The PDK used here is IHP SG13G2 with a modified .lib file: the timing, capacitance and power values were changed, while the .lef, .gds and wire RC files are unchanged. All results below are for the modified .lib, and differ from what the original PDK gives.

`config.mk`:
```
export PLATFORM = ihp-sg13g2
export DESIGN_NAME = tdm_mux_flat
export DESIGN_NICKNAME = d
export VERILOG_FILES = /design/src/rtl/tdm_mux_if.sv /design/src/rtl/tdm_mux.sv /design/src/flat_wrapper.sv
export SDC_FILE = /design/constraint.sdc
export NUM_CORES = 1
export LEC_CHECK = 0
export ABC_AREA = 1
export BUFFER_PORTS_ARGS = -buffer_cell sg13g2_buf_4
export CAP_MARGIN = 20
export CORE_AREA = 20 20 94 97
export CTS_BUF_LIST = sg13g2_buf_16
export DETAILED_ROUTE_END_ITERATION = 16
export DIE_AREA = 0 0 114 117
export LIB_FILES = /design/modified/sg13g2_stdcell_typ_1p20V_25C.lib
export PLACE_DENSITY = 0.76
export SYNTH_ARGS = -nofsm -noshare
export SYNTH_HDL_FRONTEND = slang
export SYNTH_SLANG_ARGS = --single-unit
```
`constraint.sdc`:
```
create_clock -name clk -period 4.2 [get_ports clk]
set_input_delay 0.42 -clock clk [delete_from_list [all_inputs] [get_ports clk]]
set_output_delay 0.42 -clock clk [all_outputs]
set_load 0.03 [all_outputs]
```
`src/rtl/tdm_mux_if.sv`:
```
// tdm_mux_if: per-channel data/request/ready into the mux, serial beat and slot acks out of it
// master: the mux side (takes d/req/rdy, drives o/sel/valid/ack); slave: the channel/downstream side
interface tdm_mux_if;
  logic [7:0] d;
  logic [7:0] req;
  logic       rdy;
  logic       o;
  logic [2:0] sel;
  logic       valid;
  logic [7:0] ack;
  modport master (input d, req, rdy, output o, sel, valid, ack);
  modport slave (output d, req, rdy, input o, sel, valid, ack);
endinterface

```
`src/rtl/tdm_mux.sv`:
```
// tdm_mux: eight-channel round-robin TDM collector driving one serial bit plus its 3-bit channel index
// Ports: clk, rst_n (async active-low); bus.master takes d/req (channel k on bit 7-k) and rdy,
// and drives registered o/sel/valid plus a one-cycle one-hot ack (channel k on bit 7-k)
module tdm_mux #(
  parameter int SLOT_CYCLES = 1
) (
  input  logic      clk,
  input  logic      rst_n,
  tdm_mux_if.master bus
);
  localparam int CW = $clog2(SLOT_CYCLES) + 1;
  localparam logic [CW-1:0] LAST = CW'(SLOT_CYCLES - 1);
  typedef enum logic [1:0] {IDLE, SEND, DONE} state_t;
  state_t        st_q, st_d;
  logic [2:0]    ptr_q, ptr_d, sel_q, sel_d, win;
  logic [CW-1:0] cnt_q, cnt_d;
  logic          o_q, o_d, valid_q, valid_d;
  logic [7:0]    ack_q, ack_d, r, rot;
  always_comb begin
    // r[k] is channel k's request; rot[i] is the request of channel ptr+i
    r = {<<{bus.req}};
    rot = 8'({r, r} >> ptr_q);
    win = ptr_q;
    for (int i = 7; i >= 0; i--) if (rot[i]) win = ptr_q + 3'(i);
    st_d = st_q;
    ptr_d = ptr_q;
    sel_d = sel_q;
    cnt_d = cnt_q;
    o_d = o_q;
    valid_d = valid_q;
    ack_d = 8'h00;
    case (st_q)
      IDLE: if (|r) begin
        st_d = SEND;
        sel_d = win;
        o_d = bus.d[~win];
        valid_d = 1'b1;
        cnt_d = '0;
      end
      SEND: if (bus.rdy) begin
        cnt_d = cnt_q + 1'b1;
        if (cnt_q == LAST) begin
          st_d = DONE;
          valid_d = 1'b0;
          ack_d = 8'h80 >> sel_q;
          ptr_d = sel_q + 3'd1;
        end
      end
      default: st_d = IDLE;
    endcase
  end
  always_ff @(posedge clk or negedge rst_n)
    if (!rst_n) begin
      st_q <= IDLE;
      ptr_q <= '0;
      sel_q <= '0;
      cnt_q <= '0;
      o_q <= 1'b0;
      valid_q <= 1'b0;
      ack_q <= 8'h00;
    end else begin
      st_q <= st_d;
      ptr_q <= ptr_d;
      sel_q <= sel_d;
      cnt_q <= cnt_d;
      o_q <= o_d;
      valid_q <= valid_d;
      ack_q <= ack_d;
    end
  assign bus.o = o_q;
  assign bus.sel = sel_q;
  assign bus.valid = valid_q;
  assign bus.ack = ack_q;
endmodule

```
`src/flat_wrapper.sv`:
```
// flat-port wrapper written by rule: the top's interface ports become plain ports
module tdm_mux_flat 
#(
  parameter int SLOT_CYCLES = 1
)
  (clk, rst_n, bus_d, bus_req, bus_rdy, bus_o, bus_sel, bus_valid, bus_ack);
  tdm_mux_if bus_i ();
  input  logic clk;
  input  logic rst_n;
  input wire logic [$bits(bus_i.d)-1:0] bus_d;
  input wire logic [$bits(bus_i.req)-1:0] bus_req;
  input wire logic [$bits(bus_i.rdy)-1:0] bus_rdy;
  output wire logic [$bits(bus_i.o)-1:0] bus_o;
  output wire logic [$bits(bus_i.sel)-1:0] bus_sel;
  output wire logic [$bits(bus_i.valid)-1:0] bus_valid;
  output wire logic [$bits(bus_i.ack)-1:0] bus_ack;
  assign bus_i.d = bus_d;
  assign bus_i.req = bus_req;
  assign bus_i.rdy = bus_rdy;
  assign bus_o = bus_i.o;
  assign bus_sel = bus_i.sel;
  assign bus_valid = bus_i.valid;
  assign bus_ack = bus_i.ack;
  tdm_mux #(.SLOT_CYCLES(SLOT_CYCLES)) u_core (.clk(clk), .rst_n(rst_n), .bus(bus_i));
endmodule
```
`ihp-sg13g2_excerpts/config.mk`:
```
# Some lines of ihp-sg13g2/config.mk
# A value set with ?= is a default, which the design's own settings replace.
export DONT_USE_CELLS += \
sg13g2_lgcp_1 \
sg13g2_sighold \
sg13g2_slgcp_1 \
sg13g2_dfrbp_2
export MIN_ROUTING_LAYER    ?= Metal2
export MAX_ROUTING_LAYER    ?= Metal5
```
`ihp-sg13g2_excerpts/tech.lef`:
```
# Some lines of ihp-sg13g2/lef/sg13g2_tech.lef
LAYER Metal1
  TYPE ROUTING ;
  DIRECTION HORIZONTAL ;
  PITCH 0.42 ;
  WIDTH 0.16 ;
END Metal1
LAYER Metal2
  TYPE ROUTING ;
  DIRECTION VERTICAL ;
  PITCH 0.48 ;
  WIDTH 0.20 ;
END Metal2
LAYER Metal3
  TYPE ROUTING ;
  DIRECTION HORIZONTAL ;
  PITCH 0.42 ;
  WIDTH 0.20 ;
END Metal3
LAYER Metal4
  TYPE ROUTING ;
  DIRECTION VERTICAL ;
  PITCH 0.48 ;
  WIDTH 0.20 ;
END Metal4
LAYER Metal5
  TYPE ROUTING ;
  DIRECTION HORIZONTAL ;
  PITCH 0.42 ;
  WIDTH 0.20 ;
END Metal5
# Some lines of ihp-sg13g2/lef/sg13g2_stdcell.lef
SITE CoreSite
  CLASS CORE ;
  SIZE 0.48 BY 3.78 ;
END CoreSite
```
`ihp-sg13g2_excerpts/setRC.tcl`:
```
# Some lines of ihp-sg13g2/setRC.tcl
# Resistance in kohm and capacitance in pF, per um of wire. Final timing uses extracted values instead.
set_layer_rc -layer Metal2 -resistance 2.53519E-03 -capacitance 1.69121E-04
set_layer_rc -layer Metal3 -resistance 1.54329E-03 -capacitance 1.82832E-04
set_layer_rc -layer Metal4 -resistance 6.31424E-04 -capacitance 1.66454E-04
set_layer_rc -layer Metal5 -resistance 6.84051E-04 -capacitance 8.57431E-05
set_wire_rc -signal -resistance 2.07259E-03 -capacitance 1.73072E-04
set_wire_rc -clock -resistance 2.48603E-03 -capacitance 1.44812E-04
```
`ihp-sg13g2_excerpts/modified/cells.lib`:
```
/* modified .lib (not the original values) */
/* Excerpt of the modified library that the flow read. Cells: for some kinds of gate, the type with
   the most instances after synthesis (run 1). Some cells of the worst setup path after layout (run
   1) are included. Delay tables are given for some arcs of that path, cut to the rows and columns
   near its slews and loads. Of an arc's conditions, only those that set its delay on the path are
   kept. The other tables are samples, cut to their first index points. Everything else is left out.
   */
/* /design/modified/sg13g2_stdcell_typ_1p20V_25C.lib (modified) */
library (sg13g2_stdcell_typ_1p20V_25C) {
  delay_model : table_lookup;
  capacitive_load_unit (1,pf);
  leakage_power_unit : "1pW";
  time_unit : "1ns";
  voltage_unit : "1V";
  nom_voltage : 1.2;
  power_lut_template (POWER_7x7ds1) {
    variable_1 : input_transition_time;
    variable_2 : total_output_net_capacitance;
  }
  lu_table_template (TIMING_DELAY_7x7ds1) {
    variable_1 : input_net_transition;
    variable_2 : total_output_net_capacitance;
  }
  power_lut_template (passive_POWER_7x1ds1) {
    variable_1 : input_transition_time;
  }
  cell (sg13g2_a21oi_1) {
    area : 9.072;
    cell_leakage_power : 121.346;
    pin (Y) {
      direction : "output";
      function : "!((A1*A2)+B1)";
      max_capacitance : 0.3;
      timing () {
        related_pin : "A1";
        timing_sense : negative_unate;
        timing_type : combinational;
        cell_rise (TIMING_DELAY_7x7ds1) {
          index_1 ("0.0186, 0.0966");
          index_2 ("0.001, 0.0234");
          values ( \
            "0.0591069, 0.225166", \
            "0.0915362, 0.266064" \
          );
        }
      }
    }
    pin (A1) {
      direction : "input";
      capacitance : 0.00271253;
    }
    pin (A2) {
      direction : "input";
      capacitance : 0.00274454;
    }
    pin (B1) {
      direction : "input";
      capacitance : 0.00259046;
    }
  }
  cell (sg13g2_buf_1) {
    area : 7.2576;
    pin (X) {
      direction : "output";
      function : "A";
      max_capacitance : 0.3;
      timing () {
        related_pin : "A";
        timing_sense : positive_unate;
        timing_type : combinational;
        cell_fall (TIMING_DELAY_7x7ds1) {
          index_1 ("0.0186, 0.0966");
          index_2 ("0.0234, 0.039");
          values ( \
            "0.104654, 0.138491", \
            "0.137872, 0.171772" \
          );
        }
      }
    }
    pin (A) {
      direction : "input";
      capacitance : 0.00217285;
    }
  }
  cell (sg13g2_buf_16) {
    area : 45.36;
    cell_leakage_power : 1108.31;
    pin (X) {
      direction : "output";
      function : "A";
      max_capacitance : 4.8;
    }
    pin (A) {
      direction : "input";
      capacitance : 0.0163679;
    }
  }
  cell (sg13g2_dfrbpq_1) {
    area : 48.9888;
    cell_leakage_power : 393.097;
    pin (Q) {
      direction : "output";
      function : "IQ";
      max_capacitance : 0.3;
      timing () {
        related_pin : "CLK";
        timing_sense : non_unate;
        timing_type : rising_edge;
        cell_fall (TIMING_DELAY_7x7ds1) {
          index_1 ("0.0186, 0.0966");
          index_2 ("0.001, 0.0234, 0.039");
          values ( \
            "0.128057, 0.173568, 0.202297", \
            "0.159272, 0.204888, 0.23373" \
          );
        }
      }
    }
    pin (CLK) {
      direction : "input";
      capacitance : 0.00224344;
      internal_power () {
        rise_power (passive_POWER_7x1ds1) {
          index_1 ("0.0186, 0.0966");
          values ( \
            "0.0100526, 0.00970106" \
          );
        }
      }
    }
    pin (D) {
      direction : "input";
      capacitance : 0.00114989;
    }
    pin (RESET_B) {
      direction : "input";
      capacitance : 0.00412019;
    }
    ff (IQ,IQN) {
      clear : "RESET_B'";
      clocked_on : "CLK";
      next_state : "D";
    }
  }
  cell (sg13g2_inv_1) {
    area : 5.4432;
    cell_leakage_power : 54.8128;
    pin (Y) {
      direction : "output";
      function : "!(A)";
      max_capacitance : 0.3;
    }
    pin (A) {
      direction : "input";
      capacitance : 0.00220794;
    }
  }
  cell (sg13g2_inv_4) {
    area : 10.8864;
    pin (Y) {
      direction : "output";
      function : "!(A)";
      max_capacitance : 1.2;
      timing () {
        related_pin : "A";
        timing_sense : negative_unate;
        timing_type : combinational;
        cell_rise (TIMING_DELAY_7x7ds1) {
          index_1 ("0.0966, 0.174");
          index_2 ("0.001, 0.0936, 0.156");
          values ( \
            "0.0379005, 0.154725, 0.20973", \
            "0.0463245, 0.195615, 0.257231" \
          );
        }
      }
    }
    pin (A) {
      direction : "input";
      capacitance : 0.00864025;
    }
  }
  cell (sg13g2_nand2_1) {
    area : 7.2576;
    cell_leakage_power : 94.2449;
    pin (Y) {
      direction : "output";
      function : "!(A*B)";
      max_capacitance : 0.3;
      internal_power () {
        related_pin : "B";
        rise_power (POWER_7x7ds1) {
          index_1 ("0.0186, 0.0966");
          index_2 ("0.001, 0.0234");
          values ( \
            "0.00143861, 0.00154742", \
            "0.00132611, 0.00144703" \
          );
        }
      }
    }
    pin (A) {
      direction : "input";
      capacitance : 0.00222217;
    }
    pin (B) {
      direction : "input";
      capacitance : 0.00229315;
    }
  }
  cell (sg13g2_nand3_1) {
    area : 9.072;
    pin (Y) {
      direction : "output";
      function : "!(A*B*C)";
      max_capacitance : 0.3;
      timing () {
        related_pin : "B";
        timing_sense : negative_unate;
        timing_type : combinational;
        cell_rise (TIMING_DELAY_7x7ds1) {
          index_1 ("0.0186, 0.0966, 0.174");
          index_2 ("0.001, 0.0234");
          values ( \
            "0.03574, 0.112645", \
            "0.0690269, 0.165072", \
            "0.0872777, 0.2074" \
          );
        }
      }
    }
    pin (A) {
      direction : "input";
      capacitance : 0.00221742;
    }
    pin (B) {
      direction : "input";
      capacitance : 0.00231731;
    }
    pin (C) {
      direction : "input";
      capacitance : 0.00229396;
    }
  }
  cell (sg13g2_nor2_1) {
    area : 7.2576;
    cell_leakage_power : 90.3866;
    pin (Y) {
      direction : "output";
      function : "!(A+B)";
      max_capacitance : 0.3;
      timing () {
        related_pin : "A";
        timing_sense : negative_unate;
        timing_type : combinational;
        cell_rise (TIMING_DELAY_7x7ds1) {
          index_1 ("0.0186, 0.0966");
          index_2 ("0.001, 0.0234");
          values ( \
            "0.0633413, 0.261105", \
            "0.099072, 0.3081" \
          );
        }
      }
    }
    pin (A) {
      direction : "input";
      capacitance : 0.00294946;
    }
    pin (B) {
      direction : "input";
      capacitance : 0.00283149;
    }
  }
  cell (sg13g2_o21ai_1) {
    area : 9.072;
    cell_leakage_power : 177.296;
    pin (Y) {
      direction : "output";
      function : "!((A1+A2)*B1)";
      max_capacitance : 0.3;
      timing () {
        related_pin : "A2";
        timing_sense : negative_unate;
        timing_type : combinational;
        cell_rise (TIMING_DELAY_7x7ds1) {
          index_1 ("0.0186, 0.0966");
          index_2 ("0.001, 0.0234, 0.039");
          values ( \
            "0.0514657, 0.1904, 0.284888", \
            "0.0773497, 0.221753, 0.31655" \
          );
        }
      }
      internal_power () {
        related_pin : "B1";
        rise_power (POWER_7x7ds1) {
          index_1 ("0.0186, 0.0966");
          index_2 ("0.001, 0.0234");
          values ( \
            "0.00122556, 0.00159721", \
            "0.00111457, 0.0014264" \
          );
        }
      }
    }
    pin (A1) {
      direction : "input";
      capacitance : 0.00364127;
    }
    pin (A2) {
      direction : "input";
      capacitance : 0.00360785;
    }
    pin (B1) {
      direction : "input";
      capacitance : 0.0034664;
    }
  }
  cell (sg13g2_xnor2_1) {
    area : 14.5152;
    cell_leakage_power : 220.087;
    pin (Y) {
      direction : "output";
      function : "!(A^B)";
      max_capacitance : 0.3;
      timing () {
        related_pin : "B";
        timing_sense : positive_unate;
        timing_type : combinational;
        when : "A";
        cell_fall (TIMING_DELAY_7x7ds1) {
          index_1 ("0.0186, 0.0966");
          index_2 ("0.001, 0.0234");
          values ( \
            "0.101435, 0.230098", \
            "0.146581, 0.278646" \
          );
        }
      }
    }
    pin (A) {
      direction : "input";
      capacitance : 0.00579044;
    }
    pin (B) {
      direction : "input";
      capacitance : 0.00524096;
    }
  }
}
```
(results with the modified .lib)
=== After elaboration in Yosys (flattened, before gate mapping) ===
Cells that the tools add are included.

* Register bits after elaboration: 19
* Input port bits: 19
* Logic and storage cells: 57

* Add/sub/neg operators: 9
* Order comparisons: 1
* Equality and inequality tests: 4
* Shift-type cells: 2
* Muxes and demuxes: 24
* Bitwise logic cells: 2
* Reduce and logical (&&, ||, !) cells: 8

{| class="wikitable"
|+ Operators with widths
! operator !! number
|-
| 3-bit two-way mux || 8
|-
| 8-bit two-way mux || 3
|-
| 16-bit by 3-bit >> shifter with 8-bit output || 1
|-
| 3-bit adder (second input constant) || 4
|-
| 3-bit AND reduction || 3
|-
| 8-bit OR reduction || 1
|-
| 8-bit by 3-bit >> shifter with 8-bit output (first input constant) || 1
|-
| 3-bit by 1-bit adder with 3-bit output (second input constant) || 2
|-
| 3-bit by 2-bit adder with 3-bit output (second input constant) || 2
|-
| 1-bit two-way mux || 6
|-
| 2-bit two-way mux || 3
|-
| 3-bit by 4-bit < comparator with 1-bit output (second input constant) || 1
|-
| 2-bit inequality test (second input constant) || 2
|-
| 1-bit one-hot mux with 2 select lines || 2
|-
| 2-bit one-hot mux with 2 select lines || 1
|-
| 4-bit AND reduction || 1
|-
| 1-bit binary-select mux with 3-bit select || 1
|-
| 3-bit NOT || 1
|-
| 2-bit by 1-bit == test with 1-bit output (second input constant) || 1
|-
| 2-bit logical NOT || 1
|-
| 2-bit by 1-bit inequality test with 1-bit output (second input constant) || 1
|-
| 2-bit AND reduction || 1
|-
| 2-bit nonzero test || 1
|-
| 1-bit adder (second input constant) || 1
|-
| 1-bit NOT || 1
|}

=== Longest topological paths before layout ===
Gate-level depths: netlist (run 1).

* Depth after elaboration: 12
* Mapped depth: 19
* Depth with buffers taken out: 18

=== Least setup slack after synthesis (run 1) ===
No wires, ideal clock.

* Path type: input to register
* Start point: in bus_req[3]
* End point: reg u_core.o_q, in the netlist u_core.bus.o
* Library setup time: 100 ps
* Arrival time: 1445 ps
* Data required time: 4100 ps
* Path slack: 2654 ps
* Stages on the path: 14
* Path buffers: 0
* Cell sequence: nand2_1 nand3_1 nand3_1 nand2_2 nand2_1 nand3_1 o21ai_1 nand2_1 xnor2_1 inv_1 nand2_1 inv_2 nand3_1 nand3_1

* Cells in the longest elaborated chain, start to end: 12

{| class="wikitable"
|+ Ends and longest elaborated chain
! element !! RTL line !! text
|-
| start: declaration || flat_wrapper.sv:11 || <nowiki>input wire logic [$bits(bus_i.req)-1:0] bus_req;</nowiki>
|-
| 16-bit by 3-bit >> shifter with 8-bit output || tdm_mux.sv:22 || <nowiki>rot = 8'({r, r} >> ptr_q);</nowiki>
|-
| 3-bit two-way mux (8 in a row) || tdm_mux.sv:24 || <nowiki>for (int i = 7; i >= 0; i--) if (rot[i]) win = ptr_q + 3'(i);</nowiki>
|-
| 3-bit NOT || tdm_mux.sv:36 || <nowiki>o_d = bus.d[~win];</nowiki>
|-
| 1-bit binary-select mux with 3-bit select || tdm_mux.sv:36 ||
|-
| 1-bit two-way mux (not written as such) || tdm_mux.sv:36 ||
|-
| end signal: assignment || tdm_mux.sv:58 || <nowiki>o_q <= 1'b0;</nowiki>
|-
| end signal: assignment || tdm_mux.sv:66 || <nowiki>o_q <= o_d;</nowiki>
|-
| end: declaration || tdm_mux.sv:17 || <nowiki>logic o_q, o_d, valid_q, valid_d;</nowiki>
|}

Several ways; a longest one is shown, not always the timed one. The select of a mux whose other input is x is not followed.
A chain may end at the register's enable or synchronous reset.

=== Worst setup path after layout (run 1) ===
* Start point: reg u_core.ptr_q[1]
* End point: reg u_core.o_q, in the netlist u_core.bus.o

* Cells in the longest elaborated chain, start to end: 12

{| class="wikitable"
|+ Ends and longest elaborated chain
! element !! RTL line !! text
|-
| start: declaration || tdm_mux.sv:15 || <nowiki>logic [2:0] ptr_q, ptr_d, sel_q, sel_d, win;</nowiki>
|-
| start signal: assignment || tdm_mux.sv:63 || <nowiki>ptr_q <= ptr_d;</nowiki>
|-
| 3-bit adder or 16-bit by 3-bit >> shifter with 8-bit output (tied branches) || tdm_mux.sv:24, tdm_mux.sv:22 ||
|-
| 3-bit two-way mux (7 in a row) || tdm_mux.sv:24 ||
|-
| 3-bit two-way mux (*) || tdm_mux.sv:24 ||
|-
| 3-bit NOT (*) || tdm_mux.sv:36 ||
|-
| 1-bit binary-select mux with 3-bit select (*) || tdm_mux.sv:36 ||
|-
| 1-bit two-way mux (not written as such) (*) || tdm_mux.sv:36 ||
|}

Every way passes the cells marked *; elsewhere a longest branch is shown, timed or not. The select of a mux whose other input is x is not followed.

=== Cells and area after synthesis (run 1), for the excerpt's cell types ===
{| class="wikitable"
|+ Instances and area
! cell !! number !! area of all instances (µm²)
|-
| nand2_1 || 47 || 341.1
|-
| nand3_1 || 44 || 399.2
|-
| inv_1 || 28 || 152.4
|-
| dfrbpq_1 || 19 || 930.8
|-
| o21ai_1 || 17 || 154.2
|-
| nor2_1 || 9 || 65.3
|-
| a21oi_1 || 7 || 63.5
|-
| buf_16 || 2 || 90.7
|-
| xnor2_1 || 2 || 29.0
|-
| inv_4 || 1 || 10.9
|-
| buf_1 || 1 || 7.3
|-
| types not in the excerpt (10) || 37 || 406.4
|-
| total || 214 || 2650.8
|}

=== Slew, load and delay along the final worst setup path (run 1) ===
Loads are pin plus wire capacitance. Wire resistance can move a delay away from a plain table lookup.

* Path type: register to register
* Launch clock arrival: 0.1246 ns

{| class="wikitable"
|+ Arcs
! cell !! timing arc !! edge in and out !! input wire delay (ns) !! input slew (ns) !! fanout !! load capacitance (pF) !! cell delay (ns)
|-
| dfrbpq_1 || CLK->Q || rise->fall || 0.0000 || 0.0183 || 3 || 0.0224 || 0.1709
|-
| buf_1 || A->X || fall->fall || 0.0003 || 0.0633 || 8 || 0.0363 || 0.1512
|-
| inv_4 || A->Y || fall->rise || 0.0004 || 0.1144 || 3 || 0.0123 || 0.0549
|-
| buf_1 || A->X || rise->rise || 0.0000 || 0.0434 || 8 || 0.0316 || 0.1442
|-
| nand3_1 || C->Y || rise->fall || 0.0004 || 0.1303 || 2 || 0.0092 || 0.1738
|-
| nand3_1 || A->Y || fall->rise || 0.0002 || 0.1241 || 2 || 0.0096 || 0.1070
|-
| nand2_2 || B->Y || rise->fall || 0.0001 || 0.0841 || 4 || 0.0165 || 0.1102
|-
| nand2_1 || A->Y || fall->rise || 0.0001 || 0.0842 || 1 || 0.0030 || 0.0578
|-
| nand3_1 || C->Y || rise->fall || 0.0000 || 0.0517 || 1 || 0.0059 || 0.1186
|-
| o21ai_1 || A2->Y || fall->rise || 0.0000 || 0.0905 || 1 || 0.0051 || 0.1016
|-
| nand2_1 || A->Y || rise->fall || 0.0001 || 0.0820 || 1 || 0.0062 || 0.0894
|-
| xnor2_1 || B->Y || fall->fall || 0.0001 || 0.0674 || 1 || 0.0026 || 0.1392
|-
| inv_1 || A->Y || fall->rise || 0.0000 || 0.0582 || 2 || 0.0061 || 0.0582
|-
| nand2_1 || A->Y || rise->fall || 0.0000 || 0.0475 || 1 || 0.0050 || 0.0685
|-
| inv_2 || A->Y || fall->rise || 0.0000 || 0.0717 || 2 || 0.0089 || 0.0528
|-
| nand3_1 || C->Y || rise->fall || 0.0001 || 0.0415 || 1 || 0.0030 || 0.0927
|-
| nand3_1 || B->Y || fall->rise || 0.0000 || 0.0673 || 1 || 0.0023 || 0.0616
|}

* Arrival time: 1.8790 ns
* Data required time: 4.2222 ns
* Path slack: 2.3431 ns

(results with the modified .lib)
==> impl.org, run 1 <==
** Run status
- The run finished with clean final reports.

** Detailed routing
- In the routed layout, each cell is associated on average with a via count of ~5.7.
- Routed vias :: between 1000 and 1500
- Routed WL :: 4990 um
- Total Metal4 wirelength after detailed routing :: roughly 76 um
- DRC violation count after routing :: 0
- Routed length on Metal3 :: 2230 um
- Top layer reached by signal wires :: Metal4
- The first detailed-routing pass took 4 iterations.
- Number of violations reported at the end of detailed-routing iteration 0 :: roughly 60
- Post-route ant nets :: 0
- Dividing the detail-routed wire length by the instance count gives ~20 um.
- The detailed router put a total of between 2000 and 3000 um of wire on Metal2.

** Worst setup path
- Traced cell by cell, the critical path runs through buf_1 > inv_4 > buf_1 > nand3_1 > nand3_1 > nand2_2 > nand2_1 > nand3_1 > o21ai_1 > nand2_1 > xnor2_1 > inv_1 > nand2_1 > inv_2 > nand3_1 > nand3_1.
- Classification of the worst setup path :: flop to flop
- Data on the critical path is required at its endpoint by between 4 and 5 ns.
- Highest-delay cell along the critical path :: sg13g2_dfrbpq_1
- Along the worst path, the maximum fanout reaches 8.
- Data arrives at the worst endpoint at about 1.9 ns.
- The number of buffers and inverters on the critical path is 5.
- Crit path capture type :: flop
- Among cell families on the critical path, the largest total delay comes from simple AND/OR/NAND/NOR gates.
- The worst setup path is launched from a flop.
- Slowest cell delay on critical path :: approximately 0.17 ns
- The most numerous cell type found on the critical path is sg13g2_nand3_1.

** Timing
- The final hold violation count is 0.
- For the pin with the worst max-slew slack, the measured transition is about 0.41 ns.
- Crit path time final :: ~1.9 ns
- For this run, the top clock speed supported by timing is between 500 and 600 MHz.
- Sum of negative setup slack :: 0 ns
- Part of the cycle the worst path needs :: 44.2%
- Setup repair after global routing left no endpoint under its margin.
- Worst Clk Skew :: ~0.00085 ns
- After layout, the worst setup slack is roughly 2.3 ns.
- Setup violations remaining at the end of the flow were counted as 0.
- The max-fanout violation count is 0.
- The final number of max-transition violations came to 0.
- In this run the tightest slew margin relative to its limit is between 80% and 90%.

** Cells and area
- In the layout the commonest cells are 47 x sg13g2_nand2_1, 44 x sg13g2_nand3_1, 31 x sg13g2_buf_4, 29 x sg13g2_inv_1, 19 x sg13g2_dfrbpq_1.
- Fraction of final layout cells with drive strength greater than 1 :: 23.2%
- Area delta synth->final :: 22.9%
- Most common cell after layout, fill and taps aside :: sg13g2_nand2_1
- For this run, the post-layout net count is about 270.
- Antenna diode count :: 0

** Floorplan
- Once the floorplan was initialized, standard cells occupied between 50% and 60% of the core.
- The die is roughly 120 um tall.
- Row count :: 19
- Count of pins on the block boundary :: 32
- Die area :: ~0.013 mm^2
- The die is 114 um wide.
- Core box area :: 0.00527 mm^2
- Across the placement rows, the number of tap cells is 0.

** Worst hold path
- Type of the tightest min-delay check :: flop to flop

** Synthesis
- Count of distinct cell types in the synthesized netlist :: 21
- Yosys Warn Count :: 1
- Number of flip-flops and latches in the synthesized netlist :: 19
- Netlist Area Pre-Place :: approximately 0.0027 mm^2
- Synth Instances :: approximately 210
- A synthesized cell averages 12.4 um^2.
- The number of nets in the synthesized netlist is 233.
- The share of the Yosys chip area taken by registers is around a third.
- Most used DFF post-synth :: sg13g2_dfrbpq_1

** Clock network
- Longest Clk Path Bufs :: 2
- Count of hold buffers inserted by post-cts repair :: 0
- Cts repair resizes :: 0
- Buffers added to address setup during post-CTS repair amount to 0.
- Total number of clock tree sinks :: 19
- For the worst-skew pair, the clock arrives at the later sink with an insertion delay of around 0.12 ns.
- Number of H-tree levels :: 2
- TritonCTS created 5 clock buffers.
- Clock-pin slew was measured on the worst setup and hold paths at ~0.02 ns.
- TritonCTS built the clock tree.
- The tree is rooted in a sg13g2_buf_16.

** Placed design
- Worst slack, placed :: between 2 and 2.5 ns
- RePlAce Congestion :: roughly 0.5
- After legalization and detailed placement, the total HPWL measured 4080 um.
- Number of buffers inserted by port buffering :: 31

** Global route
- The number of global-route vias before repair was around 1400.
- Combined global-route utilization of all metal layers :: around 5.6%
- Entering global routing, the biggest net connects 9 pins.
- Overflow after GRT :: 0
- The first global-routing pass estimated about 8400 um of wire.
- Antenna violations before repair :: 0

** Power
- Maximum vdd drop :: 3.79 mV
- Total power density per cell area :: 344 mW/mm^2
- The analysis attributes to cell leakage a power of around 170 nW.

** Flow run
- Max cap viols :: 0
[Yosys cell counts, types with 2 or more instances]
library cell,instances,share of area (%)
sg13g2_nand2_1,47,13
sg13g2_nand3_1,44,15
sg13g2_inv_1,28,5.7
sg13g2_dfrbpq_1,19,35
sg13g2_nand2_2,17,7.0
sg13g2_o21ai_1,17,5.8
sg13g2_nor2_1,9,2.5
sg13g2_a21oi_1,7,2.4
sg13g2_inv_2,4,1.1
sg13g2_nand4_1,4,1.6
sg13g2_a21o_1,3,1.4
sg13g2_buf_16,2,3.4
sg13g2_buf_2,2,0.68
sg13g2_nand2b_1,2,0.68
sg13g2_nor3_1,2,0.68
sg13g2_xnor2_1,2,1.1
[metal layers]
| layer | global-route usage, % | vias to the layer above |
|---|---|---|
| Metal2 | 14.2 | 626 |
| Metal1 | - | 786 |
| Metal5 | 0 | - |
| Metal3 | 8.60 | 25 |
| Metal4 | 0 | 0 |
[cell type report]
class	instances	area [um^2]
clock buffers	5	227
flip-flops and latches	19	931
multi-input cells	155	1370
clock inverters	1	5.44
fillers	308	2020
repair buffers	40	515
inverters	34	210
[final timing paths]
check	startpoint	endpoint	slack, ns	depth (start not counted)
min	u_core.cnt_q	u_core.cnt_q	0.26	2
min in group asynchronous	rst_n	u_core.bus.ack[0]	0.46	1
min reg2reg	u_core.cnt_q	u_core.cnt_q	0.26	2
max in group asynchronous	rst_n	u_core.bus.ack[2]	3.50	2
max	u_core.ptr_q[1]	u_core.bus.o	2.34	16
max reg2reg	u_core.ptr_q[1]	u_core.bus.o	2.34	16
[through the flow]
step	std cells	area [um^2]	hold slack, ns	power, mW	utilization [%]
after CTS	254	3260	0.264	1.12	61.8
after global placement	248	3030	0.263	0.877	57.4
after global routing	254	3260	0.296	1.22	61.8
after detailed placement	248	3030	0.260	0.887	57.4
final	254	3260	0.263	1.12	61.8
after floorplan	214	2650	0.243	0.777	-
[flip-flops by register name, summed over array words and instances (netlist names)]
name,flops
u_core.cnt_q,1
u_core.bus.o,1
u_core.bus.sel,3
u_core.bus.valid,1
u_core.bus.ack,8
u_core.st_q,2
u_core.ptr_q,3
[tightest hold or removal path, stage by stage (launching register included)]
cell,delay (ns)
sg13g2_dfrbpq_1,0.14
sg13g2_inv_1,0.05
sg13g2_o21ai_1,0.05
[where the power goes]
group | switching [mW] | internal [mW]
clock network | 0.0498 | 0.179
registers | 0.0360 | 0.298
logic | 0.362 | 0.196
[kinds of logic after synthesis]
kind of cell / after synthesis / synth area share, %
compound gates: 27 / 9.65
buf+inv: 40 / 13.2
flops: 19 / 35.1
xor+xnor: 3 / 1.64
simple gates: 125 / 40.4
No activity file was read; power rests on OpenSTA's default activity.
==> inputs of run 2 (changes only) <==
--- a/config.mk
+++ b/config.mk
@@ -5,15 +5,15 @@
 export SDC_FILE = /design/constraint.sdc
 export NUM_CORES = 1
 export LEC_CHECK = 0
-export ABC_AREA = 1
+export ABC_AREA = 0
 export BUFFER_PORTS_ARGS = -buffer_cell sg13g2_buf_4
 export CAP_MARGIN = 20
-export CORE_AREA = 20 20 94 97
+export CORE_AREA = 20 20 97 100
 export CTS_BUF_LIST = sg13g2_buf_16
 export DETAILED_ROUTE_END_ITERATION = 16
-export DIE_AREA = 0 0 114 117
+export DIE_AREA = 0 0 117 120
 export LIB_FILES = /design/modified/sg13g2_stdcell_typ_1p20V_25C.lib
-export PLACE_DENSITY = 0.76
+export PLACE_DENSITY = 0.77
 export SYNTH_ARGS = -nofsm -noshare
 export SYNTH_HDL_FRONTEND = slang
 export SYNTH_SLANG_ARGS = --single-unit
==> constraint.sdc (replaced) <==
create_clock -name clk -period 1.7 [get_ports clk]
set_input_delay 0.17 -clock clk [delete_from_list [all_inputs] [get_ports clk]]
set_output_delay 0.17 -clock clk [all_outputs]
set_load 0.03 [all_outputs]
(results with the modified .lib)
==> impl.org, run 2 <==
** Cells and area
- The post-layout net count was 296 (+8.0%).
- Commonest cells after routing, fill and taps aside :: 64 x sg13g2_buf_1, 31 x sg13g2_buf_4, 16 x sg13g2_dfrbpq_1, 13 x sg13g2_mux2_1, 12 x sg13g2_buf_2
- Final cell count without fillers :: 276 (+8.7%)
- The total non-filler cell area in the finished layout was 0.00409 mm^2 (+25%).
- The flip-flop count of the largest register, all copies and words added was 8 (unchanged).
- The total inserted antenna cells was 0 (unchanged).
- The filler cell count in the final layout was 254 (-18%).
- The share of post-route cells with drive strength above 1 came to 29.7% (+6.5 points).
- Relative to the synthesized area, the layout overhead comes to 45.2%.
- Final Util :: 70.4% (+8.6 points)
- Most common cell after layout, fill and taps aside :: sg13g2_buf_1

** Run status
- The final reports fail on negative setup slack.
- Outcome :: finished with violations

** Timing
- The final hold violation count is 0 (unchanged).
- Setup repair after global routing could not meet its margin everywhere.
- Max-fanout violation count :: 0 (unchanged)
- The final number of max-transition violations came to 0 (unchanged).
- The maximum clock frequency is 545 MHz (+1.2%).
- Headroom to the max-slew limit :: 89.0% (+5.5 points)
- Part of the cycle the worst path needs :: 108% (+64 points)
- Slew at the pin closest to its max-slew limit :: 0.276 ns (-0.138 ns)
- Crit path time final :: 1.84 ns (-0.0217 ns)
- The number of endpoints failing setup at the final stage was 2 (+2).
- Setup WS post-layout :: -0.135 ns (-2.48 ns)
- Worst Clk Skew :: 0.00219 ns (+0.00134 ns)

** Flow run
- The number of violations of the max-capacitance limit is 0 (unchanged).

** Floorplan
- The area of the core region was 0.00581 mm^2 (+10%).
- Width of the die :: 117 um (+2.6%)
- Row count :: 20 (+1)
- The number of I/O pins was 32 (unchanged).
- Initial core utilization :: 48.5% (-1.8 points)
- The die area was 0.0140 mm^2 (+5.3%).
- The die extent in y was 120 um (+2.6%).
- The well-tap cell count came to 0 (unchanged).

** Power
- Post-layout power :: 3.12 mW (+180%)
- The static leakage is 159 nW (-4.4%).
- The internal power summed over all cells came to 2.06 mW (+210%).
- The power per cell area came to 764 mW/mm^2 (+120%).
- Clock share of power :: 18.7% (-1.7 points)
- The proportion of power drawn by flip-flops and latches was 26.5% (-3.3 points).
- The worst voltage drop across the vdd grid is 8.48 mV (+120%).
- The switching portion of total power was 33.9% (-6.0 points).
- Switch Pwr :: 1.06 mW (+140%)
- The part of the total power dissipated in combinational logic was 54.8% (+5.0 points).

** Clock network
- The buffer levels on the longest clock path came to 2 (unchanged).
- Number of buffers created by CTS :: 5 (unchanged)
- Total number of clock tree sinks :: 19 (unchanged)
- Number of H-tree levels :: 2 (unchanged)
- Clock tree from TritonCTS :: built
- Count of hold buffers inserted by post-cts repair :: 0 (unchanged)
- The cell sitting at the root of the clock tree is a sg13g2_buf_16.
- The clock slew at the register clock pins of the worst setup and hold paths was 0.02 ns (about the same).
- The clock latency on the worst-skew pair was 0.13 ns (about the same).

** Detailed routing
- The antenna violation net count after detailed routing came to 0 (unchanged).
- Routed length on Metal3 :: 2830 um (+27%)
- Routed WL :: 7810 um (+56%)
- Total Metal4 wirelength after detailed routing :: 729 um (+860%)
- Via count normalized by instance count :: 6.47 (+14%)
- The highest layer touched by signal routing is Metal5.
- Pre-Repair DR Iteration Count :: 4 (unchanged)
- Routed Metal2 length :: 4230 um (+58%)
- The number of vias after detailed routing is 1787 (+24%).
- DRC violation count after routing :: 0 (unchanged)
- The DRC marker count from the first detailed-route iteration was 188 (+210%).
- Detail-routed net length per standard cell :: 28.3 um (+44%)

** Worst setup path
- Maximum fanout count along the critical path :: 7 (-1)
- Traced cell by cell, the critical path runs through buf_8 > buf_1 > mux2_2 > buf_1 > o21ai_1 > nor2_2 > nor3_2 > or4_2 > nand3_1 > mux4_1 > mux2_1.
- Data arrival time of the critical path :: 1.86 ns (-0.02 ns)
- The worst register-to-register path begins at u_core.ptr_q[1].
- Highest-delay cell along the critical path :: sg13g2_mux2_2
- STA classifies the critical path startpoint as a flop.
- CP most frequent cell :: sg13g2_buf_1
- The worst path required time came to 1.73 ns (-2.49 ns).
- Among cell families on the critical path, the largest total delay comes from simple AND/OR/NAND/NOR gates.
- Crit path capture type :: flop
- The critical path is of the flop to flop type.
- In this run the worst setup path begins at u_core.ptr_q[1].
- The highest cell delay on the worst timing path was 0.23 ns (+0.06 ns).
- Total buffers and inverters traversed by the critical path :: 3 (-2)

** Synthesis
- The total of warnings raised by yosys came to 1 (unchanged).
- Largest cells by area after synthesis :: sg13g2_dfrbpq_1 33%, sg13g2_mux2_1 8.4%, sg13g2_mux4_1 8.1%
- Library cell with the largest summed area after synthesis :: sg13g2_dfrbpq_1
- Most used DFF post-synth :: sg13g2_dfrbpq_1
- Count of distinct cell types in the synthesized netlist :: 31 (+48%)
- The synthesized net count was 188 (-19%).
- The synthesized cell area is 0.00282 mm^2 (+6.2%).
- Synth Instances :: 169 (-21%)
- Post-Syn Area per Cell :: 16.7 um^2 (+35%)
- Yosys instantiated no cell more often than sg13g2_dfrbpq_1.
- Fraction of synthesized cell area taken by the top area cell type :: 33.1% (-2.1 points)
- The synthesis-stage register bit count is 19 (unchanged).
- After synthesis, the most frequently instantiated cells are 19 x sg13g2_dfrbpq_1, 13 x sg13g2_mux2_1, 13 x sg13g2_nor3_1.
- Sequential-to-total area share from yosys stat :: 33.1% (-2.1 points)

** Placed design
- The cell count after placement was 258 (+4.0%).
- The global placement routability congestion came to 0.521 (+2.2%).
- The post-detailed-placement half-perimeter wirelength came to 5590 um (+37%).
- The standard cell area after detailed placement came to 0.00363 mm^2 (+20%).
- The number of buffers added on ports came to 31 (unchanged).

** Global route
- Vias in the first global route :: 1774 (+24%)
- Antenna violations before repair :: 0 (unchanged)
- The global-route wire length before repair was 12100 um (+44%).
- The global router's overall resource usage is 7.79% (+2.2 points).
- The total congestion overflow was 0 (unchanged).
- Maximum number of pins on one net before global-route repair :: 9 (unchanged)

** Worst hold path
- The path class of the tightest hold or removal check is input port to asynchronous set/reset pin.
run 2: changes by cell type in the layout (fill, tap and decap cells not counted), moves of 5 or more:
| cell | change |
|---|---|
| sg13g2_a21o_1 | +5 |
| sg13g2_buf_1 | +55 |
| sg13g2_buf_2 | +12 |
| sg13g2_buf_8 | +6 |
| sg13g2_inv_1 | -24 |
| sg13g2_mux2_1 | +13 |
| sg13g2_mux2_2 | +7 |
| sg13g2_mux4_1 | +6 |
| sg13g2_nand2_1 | -38 |
| sg13g2_nand2_2 | -16 |
| sg13g2_nand3_1 | -41 |
| sg13g2_nor3_1 | +7 |
| sg13g2_nor4_1 | +6 |
| sg13g2_o21ai_1 | -6 |
run 2: path summary, 6_finish.rpt:
path	endpoint	slack, ns	depth (start not counted)
worst max-delay path	u_core.bus.o	-0.14	11
min in group clk	u_core.bus.o	0.29	1
worst min-delay path	u_core.bus.ack[0]	0.22	1
worst min register to register	u_core.bus.o	0.29	1
max in group asynchronous	u_core.bus.o	1.22	2
worst max register to register	u_core.bus.o	-0.14	11
run 2: through the flow:
step           worst slack (ns)  TNS (ns)  hold slack, ns
2_1_floorplan           0.00871         0           0.240
3_3_place_gp             -0.182    -0.288           0.255
3_5_place_dp             -0.262    -0.453           0.277
4_1_cts                  -0.121    -0.134           0.215
5_1_grt                  -0.263    -0.445           0.207
6_report                 -0.135    -0.201           0.216
run 2: layer usage:
metal	track usage, %	vias up
Metal1	-	852
Metal2	22.3	814
Metal3	10.1	119
Metal4	0.729	2
Metal5	0	-
run 2: worst register-to-register path, stage by stage, from the launching register on:
cell and delay, ns:
sg13g2_dfrbpq_2 0.19, sg13g2_buf_8 0.09, sg13g2_buf_1 0.08, sg13g2_mux2_2 0.23
sg13g2_buf_1 0.10, sg13g2_o21ai_1 0.13, sg13g2_nor2_2 0.09, sg13g2_nor3_2 0.18
sg13g2_or4_2 0.23, sg13g2_nand3_1 0.15, sg13g2_mux4_1 0.15, sg13g2_mux2_1 0.12
run 2: timing repair:
| item | in CTS | in global routing |
|---|---|---|
| setup buffers | 9 | 4 |
| endpoints found under the setup margin | 3 | 3 |
| endpoints found under the hold margin | 0 | 0 |
| resized for setup | 15 | 13 |
| pin swaps | 8 | 10 |
run 2: logic make-up after synthesis:
| kind of cell | Yosys count | synth area share, % |
|---|---|---|
| AND/OR/NAND/NOR | 67 | 21.9 |
| buffers and inverters | 19 | 8.70 |
| multiplexers | 26 | 21.5 |
| flip-flops | 19 | 33.1 |
| XOR/XNOR | 4 | 2.06 |
| AO/OA/AOI/OAI | 34 | 12.8 |
run 2: cell type report:
| cell class | count | area, um^2 | share of cell area (%) |
|---|---|---|---|
| flip-flops and latches | 19 | 936 | 22.9 |
| multi-input cells | 131 | 1700 | 41.6 |
| clock inverters | 1 | 5.44 | 0.133 |
| inverters | 7 | 54.4 | 1.33 |
| repair buffers | 113 | 1160 | 28.5 |
| clock buffers | 5 | 227 | 5.55 |
run 2: power groups by stage:
stage / Sequential [mW] / Clock (mW) / Combinational [mW]
3_3_place_gp: 0.811 / 0 / 1.41
4_1_cts: 0.820 / 0.582 / 1.60
6_report: 0.829 / 0.583 / 1.71
5_1_grt: 0.839 / 0.605 / 1.85
2_1_floorplan: 0.850 / 0 / 0.958
3_5_place_dp: 0.816 / 0 / 1.47
==> inputs of run 3 (changes only) <==
--- a/config.mk
+++ b/config.mk
@@ -13,7 +13,7 @@
 export DETAILED_ROUTE_END_ITERATION = 16
 export DIE_AREA = 0 0 117 120
 export LIB_FILES = /design/modified/sg13g2_stdcell_typ_1p20V_25C.lib
-export PLACE_DENSITY = 0.77
+export PLACE_DENSITY_LB_ADDON = 0.15
 export SYNTH_ARGS = -nofsm -noshare
 export SYNTH_HDL_FRONTEND = slang
 export SYNTH_SLANG_ARGS = --single-unit
(results with the modified .lib)
==> impl.org, run 3 (synthesized netlist as in run 2, its figures left out) <==
** Clock network
- Clock tree from TritonCTS :: built
- Clock insertion delay at the later pin of the skew report :: 0.13 ns (about the same)
- The number of clock buffers inserted by TritonCTS came to 5 (unchanged).
- Longest Clk Path Bufs :: 2 (unchanged)
- Number of H-tree levels :: 2 (unchanged)
- Clock transition at path regs :: 0.02 ns (about the same)
- The clock sink count was 19 (unchanged).
- In this run the clock root is driven by a sg13g2_buf_16.

** Floorplan
- The starting density of the core was 48.5% (unchanged).
- The area of the core region was 0.00581 mm^2 (unchanged).
- Row count :: 20 (unchanged)
- Count of pins on the block boundary :: 32 (unchanged)
- The die area is 0.0140 mm^2 (unchanged).
- The well-tap cell count came to 0 (unchanged).
- The die extent in y is 120 um (unchanged).
- Width of the die :: 117 um (unchanged)

** Placed design
- # placed instances :: 255 (-1.2%)
- The post-detailed-placement half-perimeter wirelength is 5190 um (-7.2%).
- Number of buffers inserted by port buffering :: 31 (unchanged)
- RePlAce Congestion :: 0.516 (-1.1%)

** Detailed routing
- Total Metal4 wirelength after detailed routing :: 252 um (-65%)
- The Metal2 wire length was 3840 um (-9.2%).
- Routed WL :: 6530 um (-16%)
- The average detailed-routed wire length per instance was 24.7 um (-13%).
- Routed vias :: 1602 (-10%)
- Via count normalized by instance count :: 6.07 (-6.3%)
- The detailed-router iteration count before antenna repair came to 4 (unchanged).
- Routed length on Metal3 :: 2430 um (-14%)
- The antenna violation net count after detailed routing is 0 (unchanged).
- The DRC marker count from the first detailed-route iteration was 83 (-56%).
- DRC violation count after routing :: 0 (unchanged)

** Power
- The static leakage came to 166 nW (+4.2%).
- Maximum vdd drop :: 10.5 mV (+24%)
- The total power was 2.91 mW (-7.0%).
- Total power density per cell area :: 744 mW/mm^2 (-2.6%)

** Timing
- The worst setup skew after layout came to 0.00159 ns (-0.000601 ns).
- The final critical-path required period is 1.89 ns (+0.0531 ns).
- Final number of setup-violating endpoints :: 2 (unchanged)
- The final number of max-transition violations came to 0 (unchanged).
- Setup repair after global routing could not meet its margin everywhere.
- Part of the cycle the worst path needs :: 111% (+3.1 points)
- Max-fanout violation count :: 0 (unchanged)
- The maximum clock frequency is 530 MHz (-2.8%).
- The transition time at the pin with the least slew margin was 0.255 ns (-0.0218 ns).
- Final number of hold-violating endpoints :: 0 (unchanged)
- The worst slew slack as a fraction of its limit was 89.8% (+0.87 points).
- Setup WS post-layout :: -0.188 ns (-0.0531 ns)

** Worst setup path
- Startpoint type of the worst setup path :: flop
- The worst path required time came to 1.73 ns (about the same).
- The critical path is of the flop to flop type.
- The worst setup path is captured at a flop.
- Reg-to-reg critical path startpoint :: u_core.ptr_q[2]
- CP Cell Sequence :: buf_2 > mux4_1 > or2_1 > a21oi_2 > o21ai_1 > a221oi_1 > buf_2 > mux2_2 > mux4_1 > mux2_1
- Data arrival time of the critical path :: 1.92 ns (+0.06 ns)
- Slowest cell delay on critical path :: 0.24 ns (about the same)
- Highest-delay cell along the critical path :: sg13g2_a221oi_1
- Maximum fanout count along the critical path :: 5 (-2)
- Launching instance or port of the critical path :: u_core.ptr_q[2]

** Worst hold path
- The path class of the tightest hold or removal check is input port to asynchronous set/reset pin.

** Global route
- Combined global-route utilization of all metal layers :: 6.85% (-0.94 points)
- Vias in the first global route :: 1611 (-9.2%)
- Antenna violations before repair :: 0 (unchanged)
- The total congestion overflow came to 0 (unchanged).
- First-pass GRT wire length :: 10500 um (-13%)
- The pin count of the biggest net entering global routing was 9 (unchanged).

** Run status
- Outcome :: finished with violations
- The checks that failed: negative setup slack.

** Flow run
- The number of violations of the max-capacitance limit is 0 (unchanged).

** Cells and area
- The sequential cell area was 933 um^2 (-0.39%).
- Filler Cell Count :: 287 (+13%)
- Antenna diode count :: 0 (unchanged)
- Fraction of final layout cells with drive strength greater than 1 :: 24.6% (-5.1 points)
- Count of nets after finishing :: 284 (-4.1%)
- Area delta synth->final :: 38.6%
- The top cell types in the final layout, fill and taps aside, are 60 x sg13g2_buf_1, 32 x sg13g2_buf_4, 18 x sg13g2_dfrbpq_1, 13 x sg13g2_mux2_1.
- Final cell count without fillers :: 264 (-4.3%)
- Most common cell after layout, fill and taps aside :: sg13g2_buf_1
- The footprint of the multi-input gates was 0.00167 mm^2 (-1.7%).
- The flip-flop count of the largest register, all copies and words added was 8 (unchanged).
run 3: cell types whose count changed in the layout (fill, tap and decap cells not counted), sizes merged:
cell,previous run,this run
buf,118,106
run 3: through the flow:
step | TNS, ns | util [%] | hold slack, ns | worst slack (ns) | cell area (um^2)
6_report | -0.203 | 67.2 | 0.206 | -0.188 | 3900
5_1_grt | -0.412 | 67.2 | 0.196 | -0.249 | 3900
4_1_cts | -0.157 | 66.8 | 0.198 | -0.148 | 3880
3_3_place_gp | -0.229 | 62.2 | 0.252 | -0.207 | 3610
2_1_floorplan | 0 | - | 0.240 | 0.00871 | 2820
3_5_place_dp | -0.307 | 62.2 | 0.255 | -0.232 | 3610
run 3: final timing paths:
| kind | end | depth (start not counted) | slack (ns) |
|---|---|---|---|
| worst min-delay path | u_core.bus.sel[2] | 1 | 0.21 |
| worst max register to register | u_core.bus.o | 10 | -0.19 |
| worst max-delay path | u_core.bus.o | 10 | -0.19 |
| max in group asynchronous | u_core.ptr_q[1] | 3 | 1.11 |
| min in group clk | u_core.bus.o | 1 | 0.29 |
| worst min register to register | u_core.bus.o | 1 | 0.29 |
run 3: timing repair:
action | CTS | global route
hold buffers | 0 | 0
setup endpoints to repair | 2 | 3
gates resized for setup | 6 | 1
pin swaps | 5 | 4
setup buffers | 1 | 2
run 3: area by class of cell:
class / instances / share of cell area [%]
timing repair buffer: 101 / 26.3
clock inverter: 1 / 0.139
inverter: 7 / 1.07
sequential: 19 / 23.9
clock buffer: 5 / 5.81
multi-input combinational: 131 / 42.8
run 3: metal layers:
metal / track usage, % / vias up / share of wire, %
Metal4: 0 / 0 / 3.9
Metal3: 8.52 / 52 / 37
Metal2: 20.7 / 715 / 59
Metal5: 0 / - / 0
Metal1: - / 835 / -
run 3: critical path: cells and delay by family (launching register included):
family                 cells  cell delay (ns)
multiplexers               4             0.68
AO/OA/AOI/OAI              3             0.42
buffers and inverters      2             0.29
flip-flops                 1             0.20
AND/OR/NAND/NOR            1             0.20
run 3: power breakdown:
group | internal, mW | switching [mW] | total [mW]
registers | 0.726 | 0.0902 | 0.816
logic | 0.791 | 0.722 | 1.51
clock network | 0.441 | 0.135 | 0.577
